<file path="src/rtl/diff_tx_pkg.sv">
// Shared types and helpers for the difference-sample frame transmitter.
// Sample words are {phase, data[19:0]}; frames are SYNC, SEQ, N x (B0,B1,B2), CSUM.
package diff_tx_pkg;

  typedef enum logic [2:0] {
    IDLE,
    SYNC,
    SEQ,
    SMP,
    CSUM
  } state_t;

  localparam logic [7:0] SYNC_BYTE_DEF   = 8'hA5;
  localparam int         SPF_DEF         = 4;
  localparam int         FRAME_BYTES     = 3 * SPF_DEF + 3;

  // B0 carries the phase flag in bit 7 and the top nibble of the sample.
  function automatic logic [7:0] sample_byte(input logic [1:0] idx, input logic [20:0] word);
    logic [7:0] b;
    case (idx)
      2'd0:    b = {word[20], 3'b000, word[19:16]};
      2'd1:    b = word[15:8];
      default: b = word[7:0];
    endcase
    return b;
  endfunction

endpackage

</file>
<file path="src/rtl/diff_sample_fifo.sv">
// Synchronous show-ahead FIFO for captured samples; head is valid whenever level is non-zero.
// Push is ignored when full and pop when empty; full is based on the registered level.
module diff_sample_fifo #(
  parameter int WIDTH = 21,
  parameter int DEPTH = 16,
  localparam int AW   = $clog2(DEPTH)
) (
  input  logic             clk,
  input  logic             rst,
  input  logic             push,
  input  logic [WIDTH-1:0] push_data,
  input  logic             pop,
  output logic [WIDTH-1:0] head,
  output logic [AW:0]      level,
  output logic             full
);

  localparam logic [AW:0] FULL_LVL = (AW+1)'(DEPTH);

  logic [WIDTH-1:0] mem [DEPTH];
  logic [AW-1:0]    wr_ptr;
  logic [AW-1:0]    rd_ptr;
  logic             empty;
  logic             do_push;
  logic             do_pop;

  assign full    = (level == FULL_LVL);
  assign empty   = (level == '0);
  assign do_push = push & ~full;
  assign do_pop  = pop & ~empty;
  assign head    = mem[rd_ptr];

  always_ff @(posedge clk) begin
    if (do_push) begin
      mem[wr_ptr] <= push_data;
    end
  end

  always_ff @(posedge clk or posedge rst) begin
    if (rst) begin
      wr_ptr <= '0;
      rd_ptr <= '0;
      level  <= '0;
    end else begin
      if (do_push) begin
        wr_ptr <= wr_ptr + AW'(1);
      end
      if (do_pop) begin
        rd_ptr <= rd_ptr + AW'(1);
      end
      case ({do_push, do_pop})
        2'b10:   level <= level + (AW+1)'(1);
        2'b01:   level <= level - (AW+1)'(1);
        default: level <= level;
      endcase
    end
  end

endmodule

</file>
<file path="src/rtl/diff_frame_tx.sv">
// Captures difference samples on the falling edge of in_dval, buffers them and streams checksummed byte frames.
// A frame starts one cycle after the FIFO holds a full frame's worth; each byte holds until accepted.
module diff_frame_tx
  import diff_tx_pkg::*;
#(
  parameter int         DATA_W            = 20,
  parameter int         FIFO_DEPTH        = 16,
  parameter int         SAMPLES_PER_FRAME = SPF_DEF,
  parameter logic [7:0] SYNC_BYTE         = SYNC_BYTE_DEF
) (
  input  logic                          clk,
  input  logic                          rst,
  input  logic [DATA_W-1:0]             in_data,
  input  logic                          in_dval,
  input  logic                          in_phase,
  input  logic                          clr_ovf,
  output logic [7:0]                    tx_data,
  output logic                          tx_valid,
  input  logic                          tx_ready,
  output logic                          ovf,
  output logic [$clog2(FIFO_DEPTH):0]   fifo_level,
  output logic [7:0]                    frame_seq
);

  localparam int          LW       = $clog2(FIFO_DEPTH) + 1;
  localparam logic [LW-1:0] FRM_LVL  = LW'(SAMPLES_PER_FRAME);
  localparam logic [3:0]  LAST_SMP = 4'(SAMPLES_PER_FRAME - 1);

  logic              dval_q;
  logic              smp_evt;
  logic              push;
  logic              pop;
  logic              full;
  logic [DATA_W:0]   head;
  state_t            state;
  state_t            state_nxt;
  logic [1:0]        byte_idx;
  logic [3:0]        smp_idx;
  logic [7:0]        csum;

  // dval_q resets low so a low in_dval at reset release is not taken as a sample.
  always_ff @(posedge clk or posedge rst) begin
    if (rst) begin
      dval_q <= 1'b0;
    end else begin
      dval_q <= in_dval;
    end
  end

  assign smp_evt = ~in_dval & dval_q;
  assign push    = smp_evt & ~full;

  // A sample arriving on a full FIFO is lost even if a pop happens the same cycle.
  always_ff @(posedge clk or posedge rst) begin
    if (rst) begin
      ovf <= 1'b0;
    end else if (smp_evt & full) begin
      ovf <= 1'b1;
    end else if (clr_ovf) begin
      ovf <= 1'b0;
    end
  end

  diff_sample_fifo #(
    .WIDTH (DATA_W + 1),
    .DEPTH (FIFO_DEPTH)
  ) u_fifo (
    .clk       (clk),
    .rst       (rst),
    .push      (push),
    .push_data ({in_phase, in_data}),
    .pop       (pop),
    .head      (head),
    .level     (fifo_level),
    .full      (full)
  );

  always_ff @(posedge clk or posedge rst) begin
    if (rst) begin
      state <= IDLE;
    end else begin
      state <= state_nxt;
    end
  end

  always_comb begin
    state_nxt = state;
    tx_valid  = 1'b0;
    tx_data   = 8'h00;
    pop       = 1'b0;
    case (state)
      IDLE: begin
        if (fifo_level >= FRM_LVL) begin
          state_nxt = SYNC;
        end
      end
      SYNC: begin
        tx_valid = 1'b1;
        tx_data  = SYNC_BYTE;
        if (tx_ready) begin
          state_nxt = SEQ;
        end
      end
      SEQ: begin
        tx_valid = 1'b1;
        tx_data  = frame_seq;
        if (tx_ready) begin
          state_nxt = SMP;
        end
      end
      SMP: begin
        tx_valid = 1'b1;
        tx_data  = sample_byte(byte_idx, head);
        if (tx_ready && byte_idx == 2'd2) begin
          pop = 1'b1;
          if (smp_idx == LAST_SMP) begin
            state_nxt = CSUM;
          end
        end
      end
      CSUM: begin
        tx_valid = 1'b1;
        tx_data  = 8'd0 - csum;
        if (tx_ready) begin
          state_nxt = IDLE;
        end
      end
      default: state_nxt = IDLE;
    endcase
  end

  always_ff @(posedge clk or posedge rst) begin
    if (rst) begin
      byte_idx  <= 2'd0;
      smp_idx   <= 4'd0;
      csum      <= 8'd0;
      frame_seq <= 8'd0;
    end else begin
      case (state)
        SYNC: begin
          csum     <= 8'd0;
          byte_idx <= 2'd0;
          smp_idx  <= 4'd0;
        end
        SEQ: begin
          if (tx_ready) begin
            csum <= csum + frame_seq;
          end
        end
        SMP: begin
          if (tx_ready) begin
            csum <= csum + tx_data;
            if (byte_idx == 2'd2) begin
              byte_idx <= 2'd0;
              smp_idx  <= smp_idx + 4'd1;
            end else begin
              byte_idx <= byte_idx + 2'd1;
            end
          end
        end
        CSUM: begin
          if (tx_ready) begin
            frame_seq <= frame_seq + 8'd1;
          end
        end
        default: ;
      endcase
    end
  end

endmodule

</file>
<file path="config.mk">
export PLATFORM = asap7
export DESIGN_NAME = diff_frame_tx
export DESIGN_NICKNAME = d
export VERILOG_FILES = /design/src/rtl/diff_tx_pkg.sv /design/src/rtl/diff_sample_fifo.sv /design/src/rtl/diff_frame_tx.sv
export SDC_FILE = /design/constraint.sdc
export NUM_CORES = 1
export LEC_CHECK = 0
export ABC_CLOCK_PERIOD_IN_PS = 410
export BUFFER_PORTS_ARGS = -buffer_cell BUFx2_ASAP7_75t_R
export CELL_PAD_IN_SITES_DETAIL_PLACEMENT = 0
export CELL_PAD_IN_SITES_GLOBAL_PLACEMENT = 1
export CORE_MARGIN = 0.75
export CORE_UTILIZATION = 50
export CORNER = BC
export DETAILED_ROUTE_END_ITERATION = 8
export PLACE_DENSITY_LB_ADDON = 0.08
export SLEW_MARGIN = 0
export SYNTH_ARGS = -nofsm -noshare
export SYNTH_HDL_FRONTEND = slang
export SYNTH_SLANG_ARGS = --single-unit
</file>
<file path="constraint.sdc">
# times in ps, capacitances in fF
create_clock -name clk -period 410 [get_ports clk]
set_input_delay 123 -clock clk [delete_from_list [all_inputs] [get_ports clk]]
set_output_delay 123 -clock clk [all_outputs]
set_load 0.5 [all_outputs]
</file>
<file path="asap7_excerpts/config.mk">
# Some lines of asap7/config.mk
# The design's config.mk overrides what is set with ?=.
export DONT_USE_CELLS          = *x1p*_ASAP7* *xp*_ASAP7*
export DONT_USE_CELLS          += SDF* ICG*
export IO_PLACER_H             ?= M4
export IO_PLACER_V             ?= M5
export MIN_ROUTING_LAYER       ?= M2
export MIN_CLK_ROUTING_LAYER   ?= M4
export MAX_ROUTING_LAYER       ?= M7
</file>
<file path="asap7_excerpts/tech.lef">
# Some lines of asap7/lef/asap7_tech_1x_201209.lef
LAYER M2
  TYPE ROUTING ;
  DIRECTION HORIZONTAL ;
  WIDTH 0.018 ;
  PITCH 0.045 0.036 ;
END M2
LAYER M3
  TYPE ROUTING ;
  DIRECTION VERTICAL ;
  PITCH 0.036 ;
  WIDTH 0.018 ;
END M3
LAYER M4
  TYPE ROUTING ;
  DIRECTION HORIZONTAL ;
  PITCH 0.048 ;
  WIDTH 0.024 ;
END M4
LAYER M5
  TYPE ROUTING ;
  DIRECTION VERTICAL ;
  PITCH 0.048 ;
  WIDTH 0.024 ;
END M5
LAYER M6
  TYPE ROUTING ;
  DIRECTION HORIZONTAL ;
  PITCH 0.064 ;
  WIDTH 0.032 ;
END M6
LAYER M7
  TYPE ROUTING ;
  DIRECTION VERTICAL ;
  PITCH 0.064 ;
  WIDTH 0.032 ;
  TYPE ROUTING ;
  DIRECTION VERTICAL ;
END M7
# Some lines of asap7/lef/asap7sc7p5t_28_R_1x_220121a.lef
SITE asap7sc7p5t
  CLASS CORE ;
  SIZE 0.054 BY 0.270 ;
END asap7sc7p5t
</file>
<file path="asap7_excerpts/setRC.tcl">
# Some lines of asap7/setRC.tcl
# kohm/um and fF/um, for estimates until the routed wires are extracted.
set_layer_rc -layer M2 -resistance 4.62311E-02 -capacitance 1.84542E-01
set_layer_rc -layer M3 -resistance 3.63251E-02 -capacitance 1.53955E-01
set_layer_rc -layer M4 -resistance 2.03083E-02 -capacitance 1.89434E-01
set_layer_rc -layer M5 -resistance 1.93005E-02 -capacitance 1.71593E-01
set_layer_rc -layer M6 -resistance 1.18619E-02 -capacitance 1.76146E-01
set_layer_rc -layer M7 -resistance 1.25311E-02 -capacitance 1.47030E-01
set_wire_rc -signal -resistance 3.23151E-02 -capacitance 1.73323E-01
set_wire_rc -clock -resistance 5.13971E-02 -capacitance 1.44549E-01
</file>
<file path="asap7_excerpts/cells.lib">
/* Parts of the Liberty data used for synthesis and timing (excerpt, values as in the source).
   Cells: for some kinds of gate, the type with the most total area after synthesis (run 1). It also
   covers part of the worst setup path after layout (run 1). Delay tables are given for some arcs of
   that path. The other tables are samples, cut to their first index points. Units and nominal
   conditions, the same in each file, are given once. Other cells, attributes and tables are
   omitted. */
/* asap7/lib/NLDM/asap7sc7p5t_AO_RVT_FF_nldm_211120.lib.gz */
library (asap7sc7p5t_AO_RVT_FF_nldm_211120) {
  delay_model : table_lookup;
  capacitive_load_unit (1,ff);
  leakage_power_unit : "1pW";
  time_unit : "1ps";
  voltage_unit : "1V";
  nom_temperature : 0;
  nom_voltage : 0.77;
  operating_conditions (PVT_0P77V_0C) {
    process : 1;
    temperature : 0;
    voltage : 0.77;
  }
  cell (AO21x1_ASAP7_75t_R) {
    area : 0.08748;
    leakage_power () {
      value : 82.0151;
    }
    pin (Y) {
      direction : output;
      function : "(A1 * A2) + (B)";
      max_capacitance : 46.08;
    }
    pin (A1) {
      direction : input;
      capacitance : 0.620008;
    }
    pin (A2) {
      direction : input;
      capacitance : 0.634173;
    }
    pin (B) {
      direction : input;
      capacitance : 0.634463;
    }
  }
}
/* asap7/lib/NLDM/asap7sc7p5t_OA_RVT_FF_nldm_211120.lib.gz */
library (asap7sc7p5t_OA_RVT_FF_nldm_211120) {
  lu_table_template (delay_template_7x7_x1) {
    variable_1 : input_net_transition;
    variable_2 : total_output_net_capacitance;
  }
  cell (OA211x2_ASAP7_75t_R) {
    area : 0.11664;
    leakage_power () {
      value : 109.87;
    }
    pin (Y) {
      direction : output;
      function : "(A1 * B * C) + (A2 * B * C)";
      max_capacitance : 92.16;
    }
    pin (A1) {
      direction : input;
      capacitance : 0.541166;
    }
    pin (A2) {
      direction : input;
      capacitance : 0.570419;
    }
    pin (B) {
      direction : input;
      capacitance : 0.437017;
    }
    pin (C) {
      direction : input;
      capacitance : 0.447261;
    }
  }
  cell (OA21x2_ASAP7_75t_R) {
    area : 0.10206;
    pin (Y) {
      direction : output;
      function : "(A1 * B) + (A2 * B)";
      max_capacitance : 92.16;
      timing () {
        related_pin : "A2";
        timing_sense : positive_unate;
        timing_type : combinational;
        cell_rise (delay_template_7x7_x1) {
          index_1 ("5, 10, 20, 40, 80, 160, 320");
          index_2 ("1.44, 2.88, 5.76, 11.52, 23.04, 46.08, 92.16");
          values ( \
            "15.2143, 17.7537, 22.1247, 30.0631, 45.4002, 75.8248, 136.576", \
            "16.5926, 19.1316, 23.4977, 31.4478, 46.7988, 77.2226, 137.975", \
            "19.3188, 21.8512, 26.2193, 34.1652, 49.5141, 79.9477, 140.704", \
            "23.0486, 25.6471, 30.0836, 38.1596, 53.4996, 83.9296, 144.691", \
            "27.9889, 30.6304, 35.08, 43.1209, 58.5988, 89.0958, 149.844", \
            "34.1235, 36.9987, 41.5767, 49.6588, 64.9275, 95.4723, 156.282", \
            "41.4966, 44.7201, 49.645, 57.9895, 73.3779, 103.632, 164.604" \
          );
        }
      }
    }
    pin (A1) {
      direction : input;
      capacitance : 0.618357;
    }
    pin (A2) {
      direction : input;
      capacitance : 0.64849;
    }
    pin (B) {
      direction : input;
      capacitance : 0.636321;
    }
  }
}
/* asap7/lib/NLDM/asap7sc7p5t_SIMPLE_RVT_FF_nldm_211120.lib.gz */
library (asap7sc7p5t_SIMPLE_RVT_FF_nldm_250407) {
  cell (NOR2x1_ASAP7_75t_R) {
    area : 0.08748;
    cell_leakage_power : 45.8729;
    leakage_power () {
      value : 45.8729;
    }
    pin (Y) {
      direction : output;
      function : "(!A * !B)";
      max_capacitance : 46.08;
    }
    pin (A) {
      direction : input;
      capacitance : 1.08944;
    }
    pin (B) {
      direction : input;
      capacitance : 1.10419;
    }
  }
}
/* asap7/lib/NLDM/asap7sc7p5t_SEQ_RVT_FF_nldm_220123.lib */
library (asap7sc7p5t_SEQ_RVT_FF_nldm_220123) {
  lu_table_template (delay_template_7x7) {
    variable_1 : input_net_transition;
    variable_2 : total_output_net_capacitance;
  }
  power_lut_template (passive_power_template_7x1) {
    variable_1 : input_transition_time;
  }
  cell (DFFASRHQNx1_ASAP7_75t_R) {
    area : 0.37908;
    pin (QN) {
      direction : output;
      function : "IQN";
      max_capacitance : 46.08;
      timing () {
        related_pin : "CLK";
        timing_sense : non_unate;
        timing_type : rising_edge;
        cell_fall (delay_template_7x7) {
          index_1 ("5, 10, 20, 40, 80, 160, 320");
          index_2 ("0.72, 1.44, 2.88, 5.76, 11.52, 23.04, 46.08");
          values ( \
            "36.5224, 40.4407, 46.7566, 56.3899, 71.9257, 99.6584, 153.253", \
            "38.0546, 41.9779, 48.2945, 57.9249, 73.4601, 101.169, 154.744", \
            "40.8568, 44.7739, 51.0991, 60.73, 76.2625, 103.966, 157.508", \
            "45.0069, 48.9207, 55.2367, 64.8754, 80.4174, 108.155, 161.747", \
            "50.5199, 54.4289, 60.7485, 70.3828, 85.9414, 113.695, 167.257", \
            "57.7569, 61.6462, 67.9493, 77.5765, 93.1119, 120.851, 174.49", \
            "66.8251, 70.6945, 76.9778, 86.5942, 102.135, 129.85, 183.41" \
          );
        }
      }
    }
    pin (CLK) {
      direction : input;
      capacitance : 0.503152;
    }
    pin (D) {
      direction : input;
      capacitance : 0.623429;
    }
    pin (RESETN) {
      direction : input;
      capacitance : 0.802909;
    }
    pin (SETN) {
      direction : input;
      capacitance : 1.16446;
    }
    ff (IQN,IQNN) {
      clear : "!SETN";
      clocked_on : "CLK";
      next_state : "!D";
      preset : "!RESETN";
    }
  }
  cell (DFFHQNx1_ASAP7_75t_R) {
    area : 0.2916;
    leakage_power () {
      value : 150.698;
    }
    pin (QN) {
      direction : output;
      function : "IQN";
      max_capacitance : 46.08;
    }
    pin (CLK) {
      direction : input;
      capacitance : 0.52201;
      internal_power () {
        when : "(!D * !QN)";
        fall_power (passive_power_template_7x1) {
          index_1 ("5, 10, 20");
          values ( \
            "0.729938, 0.724046, 0.718802" \
          );
        }
      }
    }
    pin (D) {
      direction : input;
      capacitance : 0.62135;
    }
    ff (IQN,IQNN) {
      clocked_on : "CLK";
      next_state : "!D";
    }
  }
}
</file>
* Use of the excerpt's cells after synthesis (run 1)
** Instances and area
- DFFHQNx1 :: count 336, area of all instances 97.978 sq um
- AO21x1 :: count 413, area of all instances 36.129 sq um
- NOR2x1 :: count 350, area of all instances 30.618 sq um
- DFFASRHQNx1 :: count 40, area of all instances 15.163 sq um
- OA211x2 :: count 112, area of all instances 13.064 sq um
- OA21x2 :: count 29, area of all instances 2.960 sq um
- other types (37) :: count 814, area of all instances 70.159 sq um
- all cells :: count 2094, area of all instances 266.070 sq um

* Slew, load and delay along the final worst setup path (run 1)
Extracted parasitics: loads include the wires, and delays are computed at the effective capacitance, not at the whole load.
** Start of the path
- Kind :: register to output
- Clock arrival at the launching flip-flop :: 71.3 ps
** Arc by arc
- DFFASRHQNx1 :: arc CLK->QN, edges rise->fall, input wire delay 0.0 ps, input slew 14.3 ps, fanout 2, output load 2.19 fF, cell delay 46.4 ps, output arrival 117.7 ps
- BUFx3 :: arc A->Y, edges fall->fall, input wire delay 0.1 ps, input slew 23.7 ps, fanout 2, output load 4.43 fF, cell delay 20.6 ps, output arrival 138.4 ps
- BUFx6f :: arc A->Y, edges fall->fall, input wire delay 0.4 ps, input slew 11.7 ps, fanout 1, output load 2.73 fF, cell delay 13.7 ps, output arrival 152.5 ps
- BUFx12f :: arc A->Y, edges fall->fall, input wire delay 0.2 ps, input slew 5.8 ps, fanout 29, output load 26.53 fF, cell delay 12.4 ps, output arrival 165.2 ps
- AND2x2 :: arc A->Y, edges fall->fall, input wire delay 22.0 ps, input slew 70.3 ps, fanout 1, output load 0.68 fF, cell delay 29.4 ps, output arrival 216.6 ps
- AO21x1 :: arc B->Y, edges fall->fall, input wire delay 0.0 ps, input slew 7.7 ps, fanout 1, output load 0.65 fF, cell delay 15.4 ps, output arrival 232.0 ps
- AO22x1 :: arc B1->Y, edges fall->fall, input wire delay 0.1 ps, input slew 7.0 ps, fanout 1, output load 1.64 fF, cell delay 21.3 ps, output arrival 253.3 ps
- OA33x2 :: arc B1->Y, edges fall->fall, input wire delay 0.3 ps, input slew 13.1 ps, fanout 1, output load 1.14 fF, cell delay 26.7 ps, output arrival 280.3 ps
- AOI21x1 :: arc A2->Y, edges fall->rise, input wire delay 0.0 ps, input slew 11.0 ps, fanout 2, output load 1.90 fF, cell delay 12.0 ps, output arrival 292.4 ps
- OA21x2 :: arc A2->Y, edges rise->rise, input wire delay 0.2 ps, input slew 28.9 ps, fanout 1, output load 1.41 fF, cell delay 20.9 ps, output arrival 313.4 ps
- OR2x2 :: arc A->Y, edges rise->rise, input wire delay 0.3 ps, input slew 9.0 ps, fanout 1, output load 0.71 fF, cell delay 14.3 ps, output arrival 328.1 ps
- BUFx3 :: arc A->Y, edges rise->rise, input wire delay 0.0 ps, input slew 5.7 ps, fanout 1, output load 0.73 fF, cell delay 11.0 ps, output arrival 339.1 ps
** At the end point
- Data arrival time :: 339.1 ps
- Required time :: 287.0 ps
- Path slack :: -52.1 ps

==> impl_results.md, run 1 <==
* Switch Pwr at 2.74 mW
* Post-Syn Area at 266 µm²
* Mapped Cells at 2094
* Setup tns final at -364 ps
* Worst reg2reg startpoint: u_fifo.rd_ptr[0]
* First-pass GRT wire length at 9.20 mm
* Critical Path RT at 287 ps
* Fin cells at 2311
* Pre-Repair DR Iteration Count at 4
* M4 WL at 514 µm
* Syn_area_per_cell at 0.127 µm²
* Vias at 18135
* Overall routing resource usage at 0.121
* Register area share after synthesis at 0.425
* PortBufs at 48
* Synth warn at 1
* Violated checks: setup timing
* Relative slew slack at 0.647
* Hold path start: ovf
* FMAX at 2.16 GHz
* Crit. Startpoint: u_fifo.rd_ptr[0]
* Switching share of power at 0.337
* Antenna diode count at 0
* Die H at 24.6 µm
* Vias per cell at 7.85
* Die W at 24.6 µm
* Ports at 49
* Starting Density at 0.503
* DP HPWL at 3.87 mm
* Netlist cell types at 43
* Pre-CTS setup slack at 19.6 ps
* Final Worst Setup Slack at -52.1 ps
* Async S/R FF share, synth at 0.106
* CP Class: reg -> out
* Cell Rows at 85
* CORE AREA at 529 µm²
* CP max FO at 29
* Seq pwr share at 0.391
* Clock sink count at 376
* Final wirelength at 6.31 mm
* Hold Vio Cnt, Final at 0
* Skew-Pair Late Insertion Delay at 73 ps
* Clock tree buffer depth at 3
* Cells after DPL at 2246
* Max VDD drop at 6690 µV
* Comb pwr share at 0.472
* Worst slew pin tran at 113 ps
* Clock Tree Root: BUFx8
* # setup viols final at 8
* Layout fillers at 2831
* Area growth syn-to-layout at 7.68%
* Top sig layer: M5
* Antenna Nets Post-Route at 0
* Largest net degree at the start of global routing at 44
* Share of cells above drive strength 1 at 0.225
* Pleak at 181 nW
* Global route overflow at 0
* Final nets at 2155
* Setup crit start kind: flop
* Crit end category: output pin
* WL M2 at 2.65 mm
* Status: finished, violations left
* M3 WL at 3.02 mm
* Clk pwr share at 0.137
* RSZ-0062 raised after global routing: yes
* Most frequently used flop master after synthesis: DFFHQNx1
* Data arrival time of the critical path at 339 ps
* Clk slew on worst S/H paths at 14 ps
* Max Cap Viol at 0
* Path type of the worst min-delay path: reg -> reg
* PD cells at 28400 mW/mm²
* DRC at 0
* Period minus WS final at 462 ps
* Number of global-route vias before repair at 15885
* Overall Power at 8.14 mW
* Hold Buf Count CTS at 0
* DRT iter0 DRCs at 485
* Die area at 604 µm²
* Total internal power at 5.40 mW
* Drt wl/cell at 2.73 µm
* Final Cycle Share at 1.13
* Final Skew at 8.89 ps
* CTS tree: done
* Clock H-tree levels at 1
* Max Slew Vio Count at 0
* CTS buffer count at 21
* FF+latch count, synth at 376
* Gp weighted congestion at 0.577
* R2r setup slk at 10 ps
-- stage by stage --
stage	utilization	hold slack, ps	area (µm²)
finish	0.541	47.1	286
global placement	0.512	46.3	271
global route	0.541	48.0	286
CTS	0.535	47.1	283
detailed placement	0.512	47.0	271
floorplan	-	44.5	268
-- cells in the mapped netlist (all sizes together), types with 2 or more instances --
master | number | share of area
AND2 | 92 | 0.030
AND3 | 49 | 0.016
AND4 | 6 | 0.0023
AND5 | 4 | 0.0018
AO21 | 413 | 0.14
AO22 | 18 | 0.0089
AO221 | 7 | 0.0038
AO32 | 8 | 0.0035
AO33 | 5 | 0.0027
AOI21 | 5 | 0.0022
AOI22 | 11 | 0.0060
BUF | 173 | 0.050
DFFASRHQN | 40 | 0.057
DFFHQN | 336 | 0.37
FA | 3 | 0.0023
INV | 150 | 0.025
MAJ | 5 | 0.0025
NAND2 | 132 | 0.043
NOR2 | 350 | 0.12
NOR3 | 3 | 0.0018
OA21 | 29 | 0.011
OA211 | 112 | 0.049
OA31 | 3 | 0.0025
OA33 | 2 | 0.0011
OAI21 | 18 | 0.0079
OAI22 | 2 | 0.0011
OR2 | 10 | 0.0033
OR3 | 68 | 0.022
OR4 | 4 | 0.0015
XNOR2 | 26 | 0.016
XOR2 | 4 | 0.0024
-- layout by cell type (no fill, tap or decap), types with 43 or more instances in the layout --
cell type  netlist  routed
AND3x1          49      49
AO21x1         413     413
NOR2x1         350     348
INVx1          149     147
DFFHQNx1       336     336
BUFx3           10      43
AND2x2          92      87
OR3x1           68      67
OA211x2        112     112
NAND2x1        132     129
BUFx2          157      43
-- logic make-up (layout without fill, tap and decap cells) --
group | Yosys count | after routing | share of synthesized area
compound gates | 637 | 637 | 0.239
xor+xnor | 30 | 30 | 0.0181
fa+ha+maj | 8 | 8 | 0.00477
buf+inv | 323 | 331 | 0.0746
flops | 376 | 376 | 0.425
other cells | 1 | 40 | 0.000164
simple gates | 719 | 719 | 0.238
-- final timing paths --
check,cells past startpoint,endpoint
max,11,tx_data[1]
min,2,ovf
max reg2reg,16,csum[6]
min reg2reg,2,ovf
max in group asynchronous,3,frame_seq[2]
min in group asynchronous,2,u_fifo.level[2]
-- worst max-delay path, cell delays in order (launching register included) --
cell,delay (ps)
DFFASRHQNx1,46
BUFx3,21
BUFx6f,14
BUFx12f,12
AND2x2,29
AO21x1,15
AO22x1,21
OA33x2,27
AOI21x1,12
OA21x2,21
OR2x2,14
BUFx3,11
-- flip-flops by register name, summed over array words and instances, names as in the netlist --
register and flops:
u_fifo.mem 336, csum 8, frame_seq 8, u_fifo.level 5
smp_idx 4, u_fifo.rd_ptr 4, u_fifo.wr_ptr 4, state 3
byte_idx 2, dval_q 1, ovf 1
-- power by group through the flow --
stage	Clock (mW)	Combinational (mW)	Sequential, mW
after CTS	1.13	3.71	3.18
after global placement	0	3.55	3.22
after floorplan	0	3.24	3.15
after global routing	1.16	4.00	3.22
after detailed placement	0	3.57	3.22
final	1.12	3.84	3.18
-- routing by layer --
layer | GRT usage | vias up
M1 | - | 6991
M2 | 0.297 | 10179
M3 | 0.246 | 894
M4 | 0.0252 | 71
M5 | 0.0170 | 0
M6 | 0 | 0
M7 | 0 | -
-- timing repair --
item,CTS,global route
gates resized for setup,50,36
endpoints found under the setup margin,8,8
gates cloned,5,8
pin swaps,4,12
setup buffers,6,8
-- cell type report --
class	count	area (µm²)	area share
Timing Repair inverter	1	0.0875	0.000305
Clock buffer	33	8.72	0.0304
Tap cell	170	4.96	0.0173
Tie cell	40	1.75	0.00611
Sequential cell	376	113	0.395
Clock inverter	5	0.554	0.00193
Inverter	150	6.74	0.0235
Timing Repair Buffer	142	16.9	0.0589
Multi-Input combinational cell	1394	134	0.467
(Power assumes the default switching activity.)
==> run 2: changes to the inputs <==
--- a/config.mk
+++ b/config.mk
@@ -13,8 +13,8 @@
 export CORE_UTILIZATION = 50
 export CORNER = BC
 export DETAILED_ROUTE_END_ITERATION = 8
-export PLACE_DENSITY_LB_ADDON = 0.08
-export SLEW_MARGIN = 0
+export PLACE_DENSITY_LB_ADDON = 0.1
+export SLEW_MARGIN = 25
 export SYNTH_ARGS = -nofsm -noshare
 export SYNTH_HDL_FRONTEND = slang
 export SYNTH_SLANG_ARGS = --single-unit
==> impl_results.md, run 2 (synthesis results as in run 1) <==
* Die H at 24.6 µm (unchanged)
* Comb pwr share at 0.467 (was 0.472)
* Total internal power at 5.20 mW (was 5.40 mW)
* Cell Rows at 85 (unchanged)
* Die area at 604 µm² (unchanged)
* FMAX at 2.19 GHz (was 2.16 GHz)
* Gp weighted congestion at 0.565 (was 0.577)
* CTS buffer count at 21 (unchanged)
* Ports at 49 (unchanged)
* Worst R2R Path Depth at 15 (was 16)
* DP HPWL at 3.71 mm (was 3.87 mm)
* Clock H-tree levels at 1 (unchanged)
* Most common cell after layout, fill and taps aside: AO21x1 (unchanged)
* Starting Density at 0.503 (unchanged)
* Clk slew on worst S/H paths at 14 ps (about the same)
* Final Worst Setup Slack at -45.8 ps (was -52.1 ps)
* Max Cap Viol at 0 (unchanged)
* DRT iter0 DRCs at 387 (was 485)
* Area after DPL at 270 µm² (was 271 µm²)
* Switching share of power at 0.337 (about the same)
* Switch Pwr at 2.65 mW (was 2.74 mW)
* Path type of the worst min-delay path: reg -> reg (unchanged)
* CP max FO at 39 (was 29)
* Max VDD drop at 5920 µV (was 6690 µV)
* Seq pwr share at 0.404 (was 0.391)
* Overall routing resource usage at 0.119 (was 0.121)
* Drt wl/cell at 2.66 µm (was 2.73 µm)
* Number of global-route vias before repair at 15654 (was 15885)
* Share of cells above drive strength 1 at 0.213 (was 0.225)
* Critical Path RT at 287 ps (about the same)
* FF+latch area at 113 µm² (unchanged)
* Clock Tree Root: BUFx8 (unchanged)
* Pre-CTS setup slack at 23.1 ps (was 19.6 ps)
* Max Slew Vio Count at 0 (unchanged)
* Violated checks: setup timing (unchanged)
* Final Cycle Share at 1.11 (was 1.13)
* Vias per cell at 7.80 (was 7.85)
* Pre-Repair DR Iteration Count at 4 (unchanged)
* Global route overflow at 0 (unchanged)
* Most flops, register: u_fifo.mem (unchanged)
* Worst slew pin tran at 154 ps (was 113 ps)
* Data arrival time of the critical path at 333 ps (was 339 ps)
* Area growth syn-to-layout at 5.55% (was 7.68%)
* DRC at 0 (unchanged)
* Setup tns final at -313 ps (was -364 ps)
* Period minus WS final at 456 ps (was 462 ps)
* Antenna diode count at 0 (unchanged)
* # setup viols final at 8 (unchanged)
* CTS tree: done (unchanged)
* Final nets at 2135 (was 2155)
* Vias at 17838 (was 18135)
* Overall Power at 7.85 mW (was 8.14 mW)
* Relative slew slack at 0.520 (was 0.647)
* Final wirelength at 6.08 mm (was 6.31 mm)
* Hold WS at 47.2 ps (was 47.1 ps)
* Clock tree buffer depth at 3 (unchanged)
* Multi-input gate area at 133 µm² (was 134 µm²)
* Number of flip-flops under the largest register name at 336 (unchanged)
* Skew-Pair Late Insertion Delay at 71 ps (was 73 ps)
* PortBufs at 48 (unchanged)
* Setup crit start kind: flop (unchanged)
* First-pass GRT wire length at 9.05 mm (was 9.20 mm)
* Crit end category: output pin (unchanged)
* Pleak at 174 nW (was 181 nW)
* Die W at 24.6 µm (unchanged)
* Clk pwr share at 0.129 (was 0.137)
* Final Skew at 7.20 ps (was 8.89 ps)
* Largest net degree at the start of global routing at 44 (unchanged)
* Hold Vio Cnt, Final at 0 (unchanged)
* Post-layout instance area at 281 µm² (was 286 µm²)
* Clock sink count at 376 (unchanged)
* Worst hold path stage count at 2 (unchanged)
* Status: finished, violations left (unchanged)
* Antenna Nets Post-Route at 0 (unchanged)
* Commonest non-fill, non-tap cells in the layout: 413 x AO21x1, 349 x NOR2x1, 336 x DFFHQNx1 (was 413 x AO21x1, 348 x NOR2x1, 336 x DFFHQNx1)
* CORE AREA at 529 µm² (unchanged)
* PD cells at 28000 mW/mm² (was 28400 mW/mm²)
* CP Class: reg -> out (unchanged)
* RSZ-0062 raised after global routing: yes (unchanged)
* Largest registers: u_fifo.mem: 336 flops, csum: 8 flops, frame_seq: 8 flops (unchanged)
* Layout fillers at 2770 (was 2831)
-- run 2: changes by cell type in the layout (fill, tap and decap cells not counted), sizes merged --
cell  previous run  this run
BUF            175       154
INV            156       153
-- run 2: power by group through the flow --
stage / sequential [mW] / combinational (mW) / clock, mW
floorplan: 3.15 / 3.24 / 0
global placement: 3.21 / 3.55 / 0
detailed placement: 3.21 / 3.57 / 0
CTS: 3.17 / 3.66 / 1.03
global route: 3.21 / 3.83 / 1.06
finish: 3.17 / 3.67 / 1.02
-- run 2: timing repair --
action / 4_1_cts / 5_1_grt
endpoints found under the setup margin: 8 / 8
hold endpoints to repair: 0 / 0
gates resized for setup: 31 / 1
gates cloned: 5 / 0
pin swaps: 2 / 0
setup buffers: 8 / 0
hold buffers: 0 / 0
-- run 2: path summary, 6_finish.rpt --
kind,from,end,slack [ps]
max,u_fifo.rd_ptr[0],tx_data[1],-46
min,ovf,ovf,47
max reg2reg,u_fifo.rd_ptr[0],csum[6],20
min reg2reg,ovf,ovf,47
max in group asynchronous,rst,u_fifo.rd_ptr[0],249
min in group asynchronous,rst,smp_idx[1],87
-- run 2: critical path: stages (launching register included) --
cell	delay, ps
DFFASRHQNx1	47
BUFx6f	21
BUFx10	22
AND2x4	24
AO21x1	15
AO22x1	20
OA33x2	30
AOI21x1	18
OA21x2	24
OR2x2	14
BUFx2	12
-- run 2: final cells by class --
type,count,share of cell area
Clock buffer,31,0.0279
Clock inverter,3,0.000675
Inverter,150,0.0236
Multi-Input combinational cell,1394,0.475
Sequential cell,376,0.403
Tap cell,170,0.0177
Tie cell,40,0.00623
Timing Repair Buffer,123,0.0463
-- run 2: metal layers --
| layer | up-vias | wire (µm) | GRT usage |
|---|---|---|---|
| M1 | 6946 | - | - |
| M2 | 10018 | 2580 | 0.298 |
| M3 | 814 | 2870 | 0.239 |
| M4 | 60 | 536 | 0.0255 |
| M5 | 0 | 98 | 0.0158 |
| M6 | 0 | 0 | 0 |
| M7 | - | 0 | 0 |
-- run 2: through the flow --
stage	utilization	std cells
final	0.531	2287
after detailed placement	0.511	2240
after global placement	0.511	2240
after floorplan	-	2133
after global routing	0.531	2287
after CTS	0.531	2287
